[config.mk]
export PLATFORM = ihp-sg13g2
export DESIGN_NAME = gmii_tx_sched_flat
export DESIGN_NICKNAME = d
export VERILOG_FILES = /design/src/rtl/gmii_tx_sched_if.sv /design/src/rtl/gmii_tx_sched.sv /design/src/flat_wrapper.sv
export SDC_FILE = /design/constraint.sdc
export NUM_CORES = 1
export LEC_CHECK = 0
export BUFFER_PORTS_ARGS = -buffer_cell sg13g2_buf_2
export CORE_ASPECT_RATIO = 1.75
export CORE_MARGIN = 17
export CORE_UTILIZATION = 51
export CTS_CLUSTER_SIZE = 4
export DETAILED_ROUTE_END_ITERATION = 7
export PLACE_DENSITY = 0.83
export SYNTH_ARGS = -nofsm -noshare
export SYNTH_HDL_FRONTEND = slang
export SYNTH_SLANG_ARGS = --single-unit
export TNS_END_PERCENT = 50
[constraint.sdc]
create_clock -name gmii_clk -period 1.8 [get_ports gmii_clk]
set_clock_uncertainty 0.2 [all_clocks]
set_input_delay 0.18 -clock gmii_clk [delete_from_list [all_inputs] [get_ports gmii_clk]]
set_output_delay 0.18 -clock gmii_clk [all_outputs]
set_load 0.005 [all_outputs]
[src/rtl/gmii_tx_sched_if.sv]
// FIFO read side and GMII transmit side of the XGMII->GMII scheduler.
// master = scheduler, slave = FIFO/PHY side.
interface gmii_tx_sched_if #(
    parameter int CNT_W = 8
);
    logic [71:0]      fifo_dout;
    logic             fifo_empty;
    logic             fifo_rd_en;
    logic [CNT_W-1:0] pkt_wr_cnt;
    logic [CNT_W-1:0] pkt_rd_cnt;
    logic             gmii_en;
    logic             gmii_er;
    logic [7:0]       gmii_txd;
    logic             underrun;

    modport master (
        input  fifo_dout, fifo_empty, pkt_wr_cnt,
        output fifo_rd_en, pkt_rd_cnt,
        output gmii_en, gmii_er, gmii_txd, underrun
    );

    modport slave (
        output fifo_dout, fifo_empty, pkt_wr_cnt,
        input  fifo_rd_en, pkt_rd_cnt,
        input  gmii_en, gmii_er, gmii_txd, underrun
    );
endinterface

[src/rtl/gmii_tx_sched.sv]
// Read-side sequencer: pops whole XGMII frames from the async FIFO
// and serializes them lane 0 first onto GMII with preamble and IFG.
module gmii_tx_sched #(
    parameter int IFG_BYTES = 12,
    parameter int CNT_W     = 8
) (
    input logic             gmii_clk,
    input logic             sys_rst_n,
    gmii_tx_sched_if.master bus
);
    typedef enum logic [2:0] {
        IDLE, FETCH, CHECK, SEND, DROP, IFG
    } state_t;

    localparam logic [8:0] IFG_W   = 9'(IFG_BYTES);
    localparam logic [7:0] IFG_RST = 8'(IFG_BYTES);

    state_t           state, state_n;
    logic [2:0]       idx, idx_n;
    logic [71:0]      wbuf, wbuf_n;
    logic             sof, sof_n;
    logic             uf, uf_n;
    logic             chk, chk_n;
    logic [7:0]       ifg, ifg_n;
    logic             rd_en, rd_en_n;
    logic             en, en_n;
    logic             er, er_n;
    logic             urun, urun_n;
    logic [7:0]       txd, txd_n;
    logic [CNT_W-1:0] rd_cnt, rd_cnt_n;

    logic [7:0] txc, lane, ifg_inc;
    logic       lc, lead, term, term_hi;
    logic       frame_q, dout_fd, gap_ok, gap_near;

    function automatic logic has_fd(input logic [71:0] w);
        logic f;
        f = 1'b0;
        for (int i = 0; i < 8; i++)
            if (w[64+i] && w[i*8 +: 8] == 8'hFD) f = 1'b1;
        return f;
    endfunction

    assign txc     = wbuf[71:64];
    assign lane    = wbuf[{1'b0, idx, 3'b000} +: 8];
    assign lc      = txc[idx];
    assign lead    = sof && (idx == 3'd0);
    assign term    = lc && !lead && (lane != 8'hFE);
    assign term_hi = (txc[5] && wbuf[47:40] != 8'hFE)
                  || (txc[6] && wbuf[55:48] != 8'hFE)
                  || (txc[7] && wbuf[63:56] != 8'hFE);
    assign frame_q = bus.pkt_wr_cnt != rd_cnt;
    assign dout_fd = has_fd(bus.fifo_dout);
    assign ifg_inc = (ifg == 8'hFF) ? ifg : ifg + 8'd1;

    // Pop->preamble takes 3 cycles plus the FD cycle, so the gap
    // seen on the wire is the counter value plus 4.
    assign gap_ok   = ({1'b0, ifg} + 9'd4) >= IFG_W;
    assign gap_near = ({1'b0, ifg} + 9'd5) >= IFG_W;

    always_comb begin
        state_n  = state;
        idx_n    = idx;
        wbuf_n   = wbuf;
        sof_n    = sof;
        uf_n     = uf;
        chk_n    = chk;
        ifg_n    = ifg_inc;
        rd_cnt_n = rd_cnt;
        rd_en_n  = 1'b0;
        en_n     = 1'b0;
        er_n     = 1'b0;
        txd_n    = 8'h00;
        urun_n   = 1'b0;
        unique case (state)
            IDLE: begin
                if (frame_q && !bus.fifo_empty && gap_ok) begin
                    rd_en_n = 1'b1;
                    state_n = FETCH;
                end
            end
            FETCH: state_n = CHECK;
            CHECK: begin
                if (bus.fifo_dout[71:64] == 8'h01 &&
                    bus.fifo_dout[7:0] == 8'hFB) begin
                    wbuf_n  = bus.fifo_dout;
                    idx_n   = 3'd0;
                    sof_n   = 1'b1;
                    uf_n    = 1'b0;
                    state_n = SEND;
                end else begin
                    state_n = IDLE;
                end
            end
            SEND: begin
                idx_n = idx + 3'd1;
                sof_n = 1'b0;
                if (uf && idx == 3'd7) begin
                    en_n    = 1'b1;
                    er_n    = 1'b1;
                    urun_n  = 1'b1;
                    chk_n   = 1'b0;
                    state_n = DROP;
                end else if (term) begin
                    rd_cnt_n = rd_cnt + CNT_W'(1);
                    ifg_n    = 8'h00;
                    state_n  = IFG;
                end else begin
                    en_n  = 1'b1;
                    txd_n = lead ? 8'h55 : lane;
                    er_n  = lc && !lead;
                    if (idx == 3'd5 && !term_hi) begin
                        if (bus.fifo_empty) uf_n = 1'b1;
                        else rd_en_n = 1'b1;
                    end
                    if (idx == 3'd7) wbuf_n = bus.fifo_dout;
                end
            end
            DROP: begin
                if (rd_en) begin
                    chk_n = 1'b1;
                end else if (chk) begin
                    chk_n = 1'b0;
                    if (dout_fd) begin
                        rd_cnt_n = rd_cnt + CNT_W'(1);
                        ifg_n    = 8'h00;
                        state_n  = IFG;
                    end else if (!bus.fifo_empty) begin
                        rd_en_n = 1'b1;
                    end
                end else if (!bus.fifo_empty) begin
                    rd_en_n = 1'b1;
                end
            end
            IFG: begin
                if (gap_near) state_n = IDLE;
            end
            default: state_n = IDLE;
        endcase
    end

    always_ff @(posedge gmii_clk or negedge sys_rst_n) begin
        if (!sys_rst_n) begin
            state  <= IDLE;
            idx    <= 3'd0;
            wbuf   <= '0;
            sof    <= 1'b0;
            uf     <= 1'b0;
            chk    <= 1'b0;
            ifg    <= IFG_RST;
            rd_cnt <= '0;
            rd_en  <= 1'b0;
            en     <= 1'b0;
            er     <= 1'b0;
            txd    <= 8'h00;
            urun   <= 1'b0;
        end else begin
            state  <= state_n;
            idx    <= idx_n;
            wbuf   <= wbuf_n;
            sof    <= sof_n;
            uf     <= uf_n;
            chk    <= chk_n;
            ifg    <= ifg_n;
            rd_cnt <= rd_cnt_n;
            rd_en  <= rd_en_n;
            en     <= en_n;
            er     <= er_n;
            txd    <= txd_n;
            urun   <= urun_n;
        end
    end

    assign bus.fifo_rd_en = rd_en;
    assign bus.pkt_rd_cnt = rd_cnt;
    assign bus.gmii_en    = en;
    assign bus.gmii_er    = er;
    assign bus.gmii_txd   = txd;
    assign bus.underrun   = urun;
endmodule

[src/flat_wrapper.sv]
// flat-port wrapper written by rule: the top's interface ports become plain ports
module gmii_tx_sched_flat 
#(
    parameter int IFG_BYTES = 12,
    parameter int CNT_W     = 8
)
  (gmii_clk, sys_rst_n, bus_fifo_dout, bus_fifo_empty, bus_pkt_wr_cnt, bus_fifo_rd_en, bus_pkt_rd_cnt, bus_gmii_en, bus_gmii_er, bus_gmii_txd, bus_underrun);
  gmii_tx_sched_if #(.CNT_W(CNT_W)) bus_i ();
  input logic gmii_clk;
  input logic sys_rst_n;
  input wire logic [$bits(bus_i.fifo_dout)-1:0] bus_fifo_dout;
  input wire logic [$bits(bus_i.fifo_empty)-1:0] bus_fifo_empty;
  input wire logic [$bits(bus_i.pkt_wr_cnt)-1:0] bus_pkt_wr_cnt;
  output wire logic [$bits(bus_i.fifo_rd_en)-1:0] bus_fifo_rd_en;
  output wire logic [$bits(bus_i.pkt_rd_cnt)-1:0] bus_pkt_rd_cnt;
  output wire logic [$bits(bus_i.gmii_en)-1:0] bus_gmii_en;
  output wire logic [$bits(bus_i.gmii_er)-1:0] bus_gmii_er;
  output wire logic [$bits(bus_i.gmii_txd)-1:0] bus_gmii_txd;
  output wire logic [$bits(bus_i.underrun)-1:0] bus_underrun;
  assign bus_i.fifo_dout = bus_fifo_dout;
  assign bus_i.fifo_empty = bus_fifo_empty;
  assign bus_i.pkt_wr_cnt = bus_pkt_wr_cnt;
  assign bus_fifo_rd_en = bus_i.fifo_rd_en;
  assign bus_pkt_rd_cnt = bus_i.pkt_rd_cnt;
  assign bus_gmii_en = bus_i.gmii_en;
  assign bus_gmii_er = bus_i.gmii_er;
  assign bus_gmii_txd = bus_i.gmii_txd;
  assign bus_underrun = bus_i.underrun;
  gmii_tx_sched #(.IFG_BYTES(IFG_BYTES), .CNT_W(CNT_W)) u_core (.gmii_clk(gmii_clk), .sys_rst_n(sys_rst_n), .bus(bus_i));
endmodule
# Yosys cells after proc, flatten, opt, wreduce, memory -nomap -nowiden

Index checks and enable logic that the tools add are counted.

Output and inout bits: 20
Memories kept: 0
Bits in latches: 0
Register bits after elaboration: 109
Logic and storage cells: 164
RAM bits: 0
Input port bits: 83
ROM bits: 0

Div/mod/pow operators: 0
Multiplexer cells: 71
Shift-type cells: 1
Eq/ne operators: 37
Add/sub/neg operators: 5
Reduce and logical (&&, ||, !) cells: 34
Multiply operators: 0
Order comparisons: 3
Bitwise gates (word level): 0

Operators by type and width:

| operator              | number |
|---|---|
| $mux W72              | 4 |
| $pmux W72 S2          | 1 |
| $mux W8               | 15 |
| $eq A8 B8 Y1 const B  | 10 |
| $shiftx A72 B7 Y8     | 1 |
| $mux W1               | 33 |
| $ne A8 B8 Y1 const B  | 4 |
| $pmux W8 S2           | 2 |
| $mux W3               | 8 |
| $logic_and A1 B1 Y1   | 19 |
| $add A8 B3 Y9 const B | 2 |
| $ge A9 B4 Y1 const B  | 2 |
| $ne A2 B1 Y1 const B  | 9 |
| $pmux W3 S6           | 1 |
| $reduce_and A6 Y1     | 3 |
| $add A8 B1 Y8 const B | 2 |
| $eq A3 B3 Y1 const B  | 4 |
| $eq A8 B1 Y1 const B  | 1 |
| $ne A2 B2 Y1 const B  | 4 |
| $ne A8 B8 Y1          | 1 |
| $eq A3 B2 Y1 const B  | 2 |
| $logic_not A3 Y1      | 2 |
| $pmux W1 S2           | 3 |
| $pmux W3 S2           | 1 |
| other kinds (12)      | 17 |

# Longest topological paths before layout

Gate-level depths: netlist of the first run.

Depth after elaboration: 14
Gate-level depth with buffers: 13
Gate-level depth less buffers: 7

# Least setup slack after synthesis of the first run

OpenSTA, ideal clock, no wires.

Kind: flip-flop to flip-flop
Start point: reg u_core.idx[2]
End point: reg u_core.wbuf[43]
Setup time: 0.123 ns
Arrival time: 1.634 ns
Stages on the path, launching flop included: 13
Clock period less this slack: 1.957 ns
Setup slack: -0.157 ns
Required time: 1.477 ns
Path buffers: 5
Cells stage by stage: dfrbpq_1 buf_16 buf_16 mux4_1 mux2_2 nand4_1 nor4_2 o21ai_1 buf_4 o21ai_1 buf_8 buf_8 mux2_2

Longest elaborated chain between the ends: 7
Elaborated cells on any way between the ends: 15
Classes of those cells: eq/ne: 5; shift: 1; mux: 2; reduce/logical: 7

RTL lines:

| item                                                      | RTL line             | RTL |
|---|---|---|
| from (decl)                                               | gmii_tx_sched.sv:19  | `logic [2:0] idx, idx_n;` |
| from (signal assigned)                                    | gmii_tx_sched.sv:159 | `idx <= idx_n;` |
| branches (longest 6 deep; another with $shiftx A72 B7 Y8) | -                    |  |
| $reduce_and A5 Y1 (no source line) *                      | -                    |  |
| to (signal assigned)                                      | gmii_tx_sched.sv:160 | `wbuf <= wbuf_n;` |
| to (decl)                                                 | gmii_tx_sched.sv:20  | `logic [71:0] wbuf, wbuf_n;` |

Mark *: on every way between the ends. The select of a mux whose other input is x is not followed.
A chain may end at the register's enable or synchronous reset.

# Worst setup path in the final report of the first run

Start point: reg u_core.idx[0]
End point: reg u_core.wbuf[12]

Same word-level chain as after synthesis.

==> impl_metrics.py, run 1 <==
metrics = {
    "power": {
        "leakage_nw": 466,
        "combPwrFrac_pct": 30.1,
        "p_int_mw": 7.50,
        "switching_power_mw": 2.59,
        "vdd_ir_drop_max_uv": 20800,
        "p_sw_share_pct": 25.7,
        "power_per_cell_area_nw_per_um2": 703,
        "p_clk_share_pct": 21.4,
        "power_frac_seq_pct": 48.5,
    },
    "critical_path": {
        "cp_slowest_stage_delay_ns": 0.25,
        "reg2reg_slack_ns": -0.47,
        "arrival_ns": 2.25,
        "reg2reg_depth": 10,
        "start_kind": "register",
        "r2r-start": "u_core.idx[0]",
        "cp_slowest_cell": "mux4_1",
        "critPathBufInv": 3,
        "cp_cell_sequence": "buf_8 > mux4_1 > mux2_2 > nand4_1 > nor4_2 > o21ai_1 > o21ai_1 > buf_2 > buf_8 > mux2_2",
        "cp.required_ns": 1.78,
        "cpLargestDelayFamily": "multiplexers",
        "reg2reg_to": "u_core.wbuf[12]",
        "end_kind": "register",
        "crit_fanout": 8,
        "crit_type": "reg2reg",
    },
    "logic_synthesis": {
        "synth.distinct_cells": 34,
        "avgSynthCellArea_um2": 22.8,
        "synth_seq_cells": 109,
        "synthCells": 443,
        "yosys_warnings": 1,
        "synth_area_um2": 10100,
        "synth_flop_cell": "dfrbpq_1",
        "syn_nets": 526,
        "seq_area_frac_synth_pct": 52.9,
    },
    "clocking": {
        "cts_buffers": 17,
        "clock_latency_ns": 0.30,
        "cts_sinks": 109,
        "cts_max_path_buffers": 2,
        "clkTransAtPathRegs_ns": 0.03,
        "cts_tree": "done",
        "cts_root_buffer": "buf_8",
        "cts_htree_levels": 4,
    },
    "sta": {
        "fin_crit_ns": 2.27,
        "fmax_ghz": 0.441,
        "worst_pin_slew_ns": 0.297,
        "timing.final.crit_share_pct": 126,
        "max_slew_margin_pct": 88.2,
        "setup_ws_ns": -0.467,
        "finalSetupViolations": 100,
        "maxSlewViolCount": 0,
        "hold_violations": 0,
        "drv_fanout": 1,
        "grt_setup_unrepaired": "yes",
    },
    "global_route": {
        "grt_use_metal4_pct": 4.11,
        "busiest_layer": "Metal2",
        "grt_pass1_vias": 5294,
        "grt_pass1_wl_mm": 43.0,
        "grtUsagemetal2_pct": 35.6,
        "grt.overflow.total": 0,
        "grt_max_degree": 17,
        "antenna_found_initial": 0,
        "use_metal3_pct": 15.9,
        "track_usage_pct": 13.2,
    },
    "route": {
        "first_iter_violations": 684,
        "drt_pass1_iterations": 5,
        "vias_per_cell": 7.09,
        "vias": 5662,
        "drc_errors": 0,
        "drt-total-wl_mm": 32.3,
        "wl_per_cell_um": 40.4,
        "ant_nets": 0,
    },
    "finish": {
        "mostFrequentLayoutCell": "buf_1",
        "antennaDiodeCount": 0,
        "fin_util_pct": 74.9,
        "layout-drive-gt1-share_pct": 28.5,
        "final_nets": 869,
        "fill_cells": 647,
        "mostFrequentLayoutCells": "buf_1, buf_2, dfrbpq_1",
        "syn_to_final_growth_pct": 42.2,
    },
    "run_status": {
        "violations": "max-fanout violations, negative setup slack",
        "status": "complete, but fails checks",
    },
    "floorplan": {
        "rows": 48,
        "core_area_um2": 19200,
        "die-area_um2": 30900,
        "ios": 103,
        "die_w_um": 140,
        "start_util_pct": 52.7,
        "die_h_um": 220,
        "taps": 0,
    },
    "worst_hold_path": {
        "hold_path_class": "reg2reg",
        "whs_path_depth": 1,
        "min_from": "u_core.ifg[0]",
        "holdPathEnd": "u_core.ifg[0]",
    },
    "placed_design": {
        "io_buffers": 102,
        "pre_cts_ws_ns": -0.328,
        "place_congestion": 0.558,
        "hpwl_mm": 18.2,
    },
    "flow_run": {
        "max_cap_violations": 0,
    },
}
## kinds of logic (layout without fill, tap and decap cells)
family,after synthesis,count (layout),synth area share [%]
simple gates,130,130,12.2
flops,109,109,52.9
mux,98,98,22.4
buf+inv,49,405,6.20
compound gates,40,40,3.88
xor+xnor,17,17,2.44
## repair_timing
action / 4_1_cts / 5_1_grt
hold endpoints to repair: 76 / 1
pin swaps: 10 / 6
setup buffers: 7 / 28
endpoints found under the setup margin: 95 / 103
resized for setup: 19 / 10
hold buffers: 73 / 1
## synthesized netlist by cell type (2+ instances only)
| cell type | number | share of area (%) |
|---|---|---|
| mux4_1 | 18 | 6.8 |
| mux2_2 | 69 | 14 |
| nand4_1 | 19 | 2.0 |
| xor2_1 | 11 | 1.6 |
| and2_1 | 14 | 1.3 |
| buf_16 | 2 | 0.90 |
| a22oi_1 | 3 | 0.32 |
| nor4_1 | 16 | 1.7 |
| buf_8 | 14 | 3.3 |
| nand2b_1 | 9 | 0.81 |
| a21oi_1 | 15 | 1.3 |
| inv_1 | 24 | 1.3 |
| o21ai_1 | 16 | 1.4 |
| nor3_1 | 8 | 0.72 |
| nand3_1 | 13 | 1.2 |
| nor2_1 | 22 | 1.6 |
| or2_1 | 2 | 0.18 |
| buf_1 | 7 | 0.50 |
| xnor2_1 | 6 | 0.86 |
| a21o_1 | 5 | 0.63 |
| nor2b_1 | 5 | 0.45 |
| dfrbpq_1 | 109 | 53 |
| mux2_1 | 11 | 2.0 |
| nand2_1 | 13 | 0.93 |
| nand3b_1 | 3 | 0.38 |
## power by group through the flow
| stage | clock network, mW | registers (mW) | logic, mW |
|---|---|---|---|
| final | 2.16 | 4.89 | 3.04 |
| after global routing | 2.25 | 4.93 | 3.18 |
| after CTS | 2.12 | 4.79 | 2.54 |
| after detailed placement | 0 | 4.80 | 2.35 |
| after global placement | 0 | 4.77 | 2.27 |
| after floorplan | 0 | 4.62 | 1.68 |
## layout make-up
class,count,area [um2],share of cell area (%)
repair buffers,349,3860,26.9
clock buffers,29,836,5.83
clock inverters,3,16.3,0.114
inverters,24,131,0.910
flip-flops and latches,109,5350,37.3
multi-input cells,285,4160,29.0
## metal layers
layer | wire (um) | vias up
Metal5 | 5 | -
Metal4 | 5490 | 8
Metal3 | 11300 | 518
Metal2 | 15500 | 2718
Metal1 | - | 2418
## registers in the layout, summed over array words and instances (netlist names)
| name | count |
|---|---|
| u_core.ifg | 8 |
| u_core.wbuf | 72 |
| u_core.uf | 1 |
| u_core.idx | 3 |
| u_core.state | 3 |
| u_core.bus.pkt_rd_cnt | 8 |
| u_core.bus.gmii_er | 1 |
| u_core.bus.gmii_en | 1 |
| u_core.bus.gmii_txd | 8 |
| u_core.bus.underrun | 1 |
| u_core.chk | 1 |
| u_core.sof | 1 |
| u_core.bus.fifo_rd_en | 1 |
## worst max-delay path by stage
| stage | from | endpoint | depth (start not counted) |
|---|---|---|---|
| 2_1_floorplan | u_core.idx[2] | u_core.wbuf[47] | 12 |
| 4_1_cts | u_core.idx[2] | u_core.wbuf[35] | 10 |
| 6_report | u_core.idx[0] | u_core.wbuf[12] | 10 |
| 3_3_place_gp | u_core.idx[0] | u_core.wbuf[38] | 10 |
| 3_5_place_dp | u_core.idx[0] | u_core.wbuf[0] | 10 |
| 5_1_grt | u_core.idx[2] | u_core.wbuf[31] | 11 |
## worst reg2reg max path: cells and delay by family (launching register included)
kind / cells / stage delay, ns
muxes: 3 / 0.58
and+or+nand+nor: 2 / 0.43
buffers and inverters: 3 / 0.42
AOI/OAI and AO/OA: 2 / 0.32
DFF: 1 / 0.21
## through the flow
stage | std cells | setup TNS (ns) | total power, mW | cell area [um2] | hold WS [ns]
floorplan | 443 | -7.09 | 6.30 | 10100 | 0.0634
global placement | 655 | -20.77 | 7.05 | 11700 | 0.0802
detailed placement | 658 | -23.95 | 7.15 | 11700 | 0.0842
CTS | 770 | -22.76 | 9.45 | 14100 | -0.114
global route | 799 | -42.90 | 10.4 | 14300 | 0.110
finish | 799 | -38.06 | 10.1 | 14300 | 0.0906
Power figures use the tool's default switching activity.
==> inputs of run 2 (changes only) <==
--- a/config.mk
+++ b/config.mk
@@ -11,7 +11,9 @@
 export CORE_UTILIZATION = 51
 export CTS_CLUSTER_SIZE = 4
 export DETAILED_ROUTE_END_ITERATION = 7
-export PLACE_DENSITY = 0.83
+export GPL_TIMING_DRIVEN = 0
+export PLACE_DENSITY = 0.77
+export SETUP_SLACK_MARGIN = 0.05
 export SYNTH_ARGS = -nofsm -noshare
 export SYNTH_HDL_FRONTEND = slang
 export SYNTH_SLANG_ARGS = --single-unit
==> impl_metrics.py, run 2 (same netlist as run 1, synthesis figures left out) <==
metrics = {
    "sta": {
        "maxSlewViolCount": 0,
        "finalSetupViolations": 99,
        "max_slew_margin_pct": 85.3,
        "timing.final.crit_share_pct": 134,
        "fmax_ghz": 0.416,
        "grt_setup_unrepaired": "yes",
        "worst_pin_slew_ns": 0.370,
        "setup_ws_ns": -0.605,
        "drv_fanout": 1,
        "hold_violations": 0,
        "fin_crit_ns": 2.41,
    },
    "floorplan": {
        "die_h_um": 220,
        "ios": 103,
        "die_w_um": 140,
        "taps": 0,
        "core_area_um2": 19200,
        "start_util_pct": 52.7,
        "rows": 48,
        "die-area_um2": 30900,
    },
    "critical_path": {
        "start_kind": "register",
        "cp_cell_sequence": "buf_8 > buf_8 > mux4_1 > mux2_2 > nand4_1 > nor4_2 > o21ai_1 > buf_4 > o21ai_1 > buf_8 > buf_16 > buf_16 > buf_16 > mux2_2",
        "crit_type": "reg2reg",
        "cpLargestDelayFamily": "buffers and inverters",
        "arrival_ns": 2.39,
        "cp_slowest_cell": "mux4_1",
        "critPathBufInv": 7,
        "cp.required_ns": 1.78,
        "crit_fanout": 8,
        "cp_slowest_stage_delay_ns": 0.25,
        "end_kind": "register",
    },
    "global_route": {
        "grt_pass1_vias": 4919,
        "grt_max_degree": 17,
        "antenna_found_initial": 0,
        "track_usage_pct": 12.1,
        "grt_pass1_wl_mm": 39.6,
        "grt.overflow.total": 0,
    },
    "worst_hold_path": {
        "hold_path_class": "in2async",
    },
    "power": {
        "leakage_nw": 492,
        "p_sw_share_pct": 23.7,
        "p_clk_share_pct": 22.3,
        "switching_power_mw": 2.29,
        "power_per_cell_area_nw_per_um2": 688,
        "combPwrFrac_pct": 27.7,
        "p_int_mw": 7.37,
        "vdd_ir_drop_max_uv": 7250,
        "power_frac_seq_pct": 50.0,
    },
    "placed_design": {
        "hpwl_mm": 17.5,
        "placed_cell_area_um2": 11300,
        "place_congestion": 0.559,
        "pre_cts_ws_ns": -1.35,
        "io_buffers": 102,
    },
    "clocking": {
        "cts_sinks": 109,
        "cts_max_path_buffers": 2,
        "cts_root_buffer": "buf_8",
        "cts_buffers": 17,
        "clkTransAtPathRegs_ns": 0.03,
        "cts_htree_levels": 4,
        "clock_latency_ns": 0.30,
        "cts_tree": "done",
    },
    "finish": {
        "layout-drive-gt1-share_pct": 34.0,
        "mostFrequentLayoutCells": "buf_2, dfrbpq_1, dlygate4sd3_1",
        "syn_to_final_growth_pct": 39.1,
        "largest_reg_flops": 72,
        "top_register": "u_core.wbuf",
        "fin_area_um2": 14000,
        "final_nets": 776,
        "mostFrequentLayoutCell": "buf_2",
        "antennaDiodeCount": 0,
    },
    "flow_run": {
        "max_cap_violations": 0,
    },
    "route": {
        "vias_per_cell": 7.27,
        "drc_errors": 0,
        "vias": 5130,
        "wl_per_cell_um": 40.4,
        "drt-total-wl_mm": 28.5,
        "ant_nets": 0,
        "first_iter_violations": 411,
        "drt_pass1_iterations": 4,
    },
    "run_status": {
        "status": "complete, but fails checks",
        "violations": "max-fanout violations, negative setup slack",
    },
}
[run 2: worst paths after layout]
kind / cells past startpoint / end / from / slack (ns)
setup reg to reg: 14 / u_core.wbuf[35] / u_core.idx[1] / -0.61
hold reg to reg: 1 / u_core.ifg[0] / u_core.ifg[0] / 0.10
min in group gmii_clk: 1 / u_core.ifg[0] / u_core.ifg[0] / 0.10
setup / recovery: 14 / u_core.wbuf[35] / u_core.idx[1] / -0.61
max in group asynchronous: 5 / u_core.wbuf[1] / sys_rst_n / 0.53
hold / removal: 2 / u_core.wbuf[59] / sys_rst_n / 0.07
[run 2: power groups by stage]
stage / clock network, mW / logic [mW] / registers, mW
after CTS: 2.13 / 2.46 / 4.76
after floorplan: 0 / 1.68 / 4.62
after global routing: 2.25 / 2.83 / 4.88
after detailed placement: 0 / 2.22 / 4.79
after global placement: 0 / 2.11 / 4.77
final: 2.15 / 2.68 / 4.83
[run 2: cell type report]
cell class,instances,area (um2)
Buffer,25,601
Clock buffer,29,836
Clock inverter,3,16.3
Fill cell,652,5120
Inverter,24,131
Multi-Input combinational cell,285,4160
Sequential cell,109,5340
Timing Repair Buffer,231,2960
[run 2: timing repair]
action | CTS | global route
setup endpoints to repair | 100 | 102
gates resized for setup | 52 | 13
hold buffers | 73 | 0
endpoints found under the hold margin | 74 | 0
setup buffers | 14 | 7
pin swaps | 6 | 6
[run 2: per-layer routing]
layer   routed length, um  track usage (%)  share of wire, %
Metal2              14600             32.5                51
Metal3               9980             14.9                35
Metal5                 30                0              0.11
Metal4               3960             3.43                14
[run 2: metrics by stage]
step	cells	hold slack [ns]	total power, mW	utilization, %	setup TNS (ns)
6_report	706	0.0683	9.66	73.3	-47.52
5_1_grt	706	0.0521	9.96	73.3	-52.82
3_5_place_dp	580	0.0891	7.01	59.0	-88.56
2_1_floorplan	443	0.0634	6.30	-	-7.09
4_1_cts	699	0.0342	9.35	72.6	-31.62
3_3_place_gp	545	0.0774	6.88	57.6	-27.35
==> inputs of run 3 (changes only) <==
--- a/config.mk
+++ b/config.mk
@@ -8,11 +8,11 @@
 export BUFFER_PORTS_ARGS = -buffer_cell sg13g2_buf_2
 export CORE_ASPECT_RATIO = 1.75
 export CORE_MARGIN = 17
-export CORE_UTILIZATION = 51
+export CORE_UTILIZATION = 57
 export CTS_CLUSTER_SIZE = 4
 export DETAILED_ROUTE_END_ITERATION = 7
 export GPL_TIMING_DRIVEN = 0
-export PLACE_DENSITY = 0.77
+export PLACE_DENSITY = 0.82
 export SETUP_SLACK_MARGIN = 0.05
 export SYNTH_ARGS = -nofsm -noshare
 export SYNTH_HDL_FRONTEND = slang
==> constraint.sdc (replaced) <==
create_clock -name gmii_clk -period 2.36 [get_ports gmii_clk]
set_clock_uncertainty 0.2 [all_clocks]
set_input_delay 0.236 -clock gmii_clk [delete_from_list [all_inputs] [get_ports gmii_clk]]
set_output_delay 0.236 -clock gmii_clk [all_outputs]
set_load 0.005 [all_outputs]
==> impl_metrics.py, run 3 (same netlist as run 1, synthesis figures left out) <==
metrics = {
    "run_status": {
        "status": "complete, but fails checks",
        "violations": "max-fanout violations, negative setup slack",
    },
    "route": {
        "drc_errors": 0,
        "first_iter_violations": 556,
        "drt-total-wl_mm": 28.1,
        "wl_per_cell_um": 41.0,
        "vias": 5027,
        "metal3_length_mm": 10.2,
        "wl_metal4_mm": 3.44,
        "drt_pass1_iterations": 4,
        "wl_metal2_mm": 14.5,
        "ant_nets": 0,
        "vias_per_cell": 7.35,
    },
    "finish": {
        "final_nets": 766,
        "fin_util_pct": 78.7,
        "largest_reg_flops": 72,
        "mostFrequentLayoutCells": "dfrbpq_1, buf_2, dlygate4sd3_1",
        "syn_to_final_growth_pct": 35.4,
        "antennaDiodeCount": 0,
        "multi_input_area_um2": 4130,
        "layout.area.seq_um2": 5340,
        "top_register": "u_core.wbuf",
        "fin_area_um2": 13700,
        "layout-drive-gt1-share_pct": 32.7,
        "fill_cells": 535,
        "mostFrequentLayoutCell": "dfrbpq_1",
    },
    "critical_path": {
        "startpoint": "u_core.idx[2]",
        "crit_type": "reg2reg",
        "end_kind": "register",
        "arrival_ns": 2.39,
        "cp_slowest_stage_delay_ns": 0.23,
        "cpLargestDelayFamily": "buffers and inverters",
        "cp_slowest_cell": "mux4_1",
        "start_kind": "register",
        "cp_cell_sequence": "buf_16 > buf_16 > buf_16 > mux4_1 > mux2_2 > nand4_1 > nor4_2 > o21ai_1 > buf_4 > o21ai_1 > buf_8 > buf_16 > buf_16 > buf_16 > mux2_2",
        "cp_common_cell": "buf_16",
        "critPathBufInv": 8,
        "crit_fanout": 8,
        "r2r-start": "u_core.idx[2]",
        "cp.required_ns": 2.33,
    },
    "floorplan": {
        "ios": 103,
        "die-area_um2": 28300,
        "core_area_um2": 17400,
        "start_util_pct": 58.1,
        "taps": 0,
        "die_h_um": 210,
        "rows": 46,
        "die_w_um": 135,
    },
    "power": {
        "power_frac_seq_pct": 51.1,
        "p_sw_share_pct": 23.6,
        "switching_power_mw": 1.70,
        "vdd_ir_drop_max_uv": 5330,
        "p_clk_share_pct": 21.6,
        "combPwrFrac_pct": 27.3,
        "p_int_mw": 5.51,
        "power_per_cell_area_nw_per_um2": 528,
        "leakage_nw": 395,
    },
    "global_route": {
        "grt_pass1_vias": 4853,
        "grt_max_degree": 17,
        "grt.overflow.total": 0,
        "antenna_found_initial": 0,
        "grt_pass1_wl_mm": 39.4,
        "track_usage_pct": 13.0,
    },
    "clocking": {
        "clock_latency_ns": 0.30,
        "cts_tree": "done",
        "clkTransAtPathRegs_ns": 0.03,
        "cts_max_path_buffers": 2,
        "cts_htree_levels": 4,
        "cts_buffers": 17,
        "cts_root_buffer": "buf_8",
        "cts_sinks": 109,
    },
    "sta": {
        "timing.final.crit_share_pct": 103,
        "setup_tns_ns": -2.09,
        "maxSlewViolCount": 0,
        "drv_fanout": 1,
        "hold_violations": 0,
        "worst_pin_slew_ns": 0.384,
        "grt_setup_unrepaired": "yes",
        "fin_crit_ns": 2.42,
        "max_slew_margin_pct": 84.7,
        "fmax_ghz": 0.413,
        "finalSetupViolations": 49,
        "setup_ws_ns": -0.0603,
    },
    "placed_design": {
        "pre_cts_ws_ns": -0.808,
        "io_buffers": 102,
        "hpwl_mm": 17.3,
        "place_congestion": 0.565,
        "placed_cell_area_um2": 11300,
    },
    "flow_run": {
        "max_cap_violations": 0,
    },
    "worst_hold_path": {
        "hold_path_class": "in2reg",
        "min_from": "bus_fifo_dout[1]",
    },
}
-- run 3: cell type report --
| class | instances | area share [%] |
|---|---|---|
| clock inverters | 3 | 0.119 |
| multi-input cells | 285 | 30.2 |
| flip-flops and latches | 109 | 39.1 |
| repair buffers | 221 | 20.4 |
| clock buffers | 17 | 5.48 |
| plain buffers | 25 | 3.78 |
| inverters | 24 | 0.956 |
-- run 3: power groups by stage --
stage / combinational, mW / sequential [mW] / clock (mW)
2_1_floorplan: 1.28 / 3.52 / 0
3_3_place_gp: 1.60 / 3.64 / 0
3_5_place_dp: 1.69 / 3.65 / 0
4_1_cts: 1.83 / 3.65 / 1.53
5_1_grt: 2.07 / 3.73 / 1.62
6_report: 1.97 / 3.69 / 1.56
-- run 3: path summary, 6_finish.rpt --
kind / endpoint / slack, ns / cells after the start
max: u_core.wbuf[54] / -0.06 / 15
min: u_core.wbuf[1] / 0.02 / 2
max reg2reg: u_core.wbuf[54] / -0.06 / 15
min reg2reg: u_core.ifg[0] / 0.10 / 1
max in group asynchronous: u_core.wbuf[17] / 1.02 / 5
min in group asynchronous: u_core.wbuf[45] / 0.28 / 3
-- run 3: routing by layer --
layer   GRT usage (%)  share of wire, %  up-vias
Metal1              -                 -     2197
Metal4           3.80                12        4
Metal2           34.8                52     2467
Metal5              0            0.0071        -
Metal3           15.8                36      359
-- run 3: what timing repair did --
action	CTS	global route
hold endpoints to repair	73	0
pin swaps	4	4
setup buffers	6	7
hold buffers	72	0
endpoints found under the setup margin	71	49
resized for setup	36	8
-- run 3: per-stage QoR --
stage                     hold WS, ns  power [mW]  instances
after floorplan                0.0634        4.80        443
after global placement         0.0769        5.24        545
after detailed placement       0.0903        5.34        579
after CTS                     0.00349        7.00        677
after global routing          0.00441        7.42        684
final                          0.0211        7.22        684
-- run 3: worst register-to-register path: cells and delay by family, from the launching register on --
family	cells	stage delay, ns
buffers and inverters	8	0.68
multiplexers	3	0.55
AND/OR/NAND/NOR	2	0.38
AO/OA/AOI/OAI	2	0.27
flip-flops	1	0.20
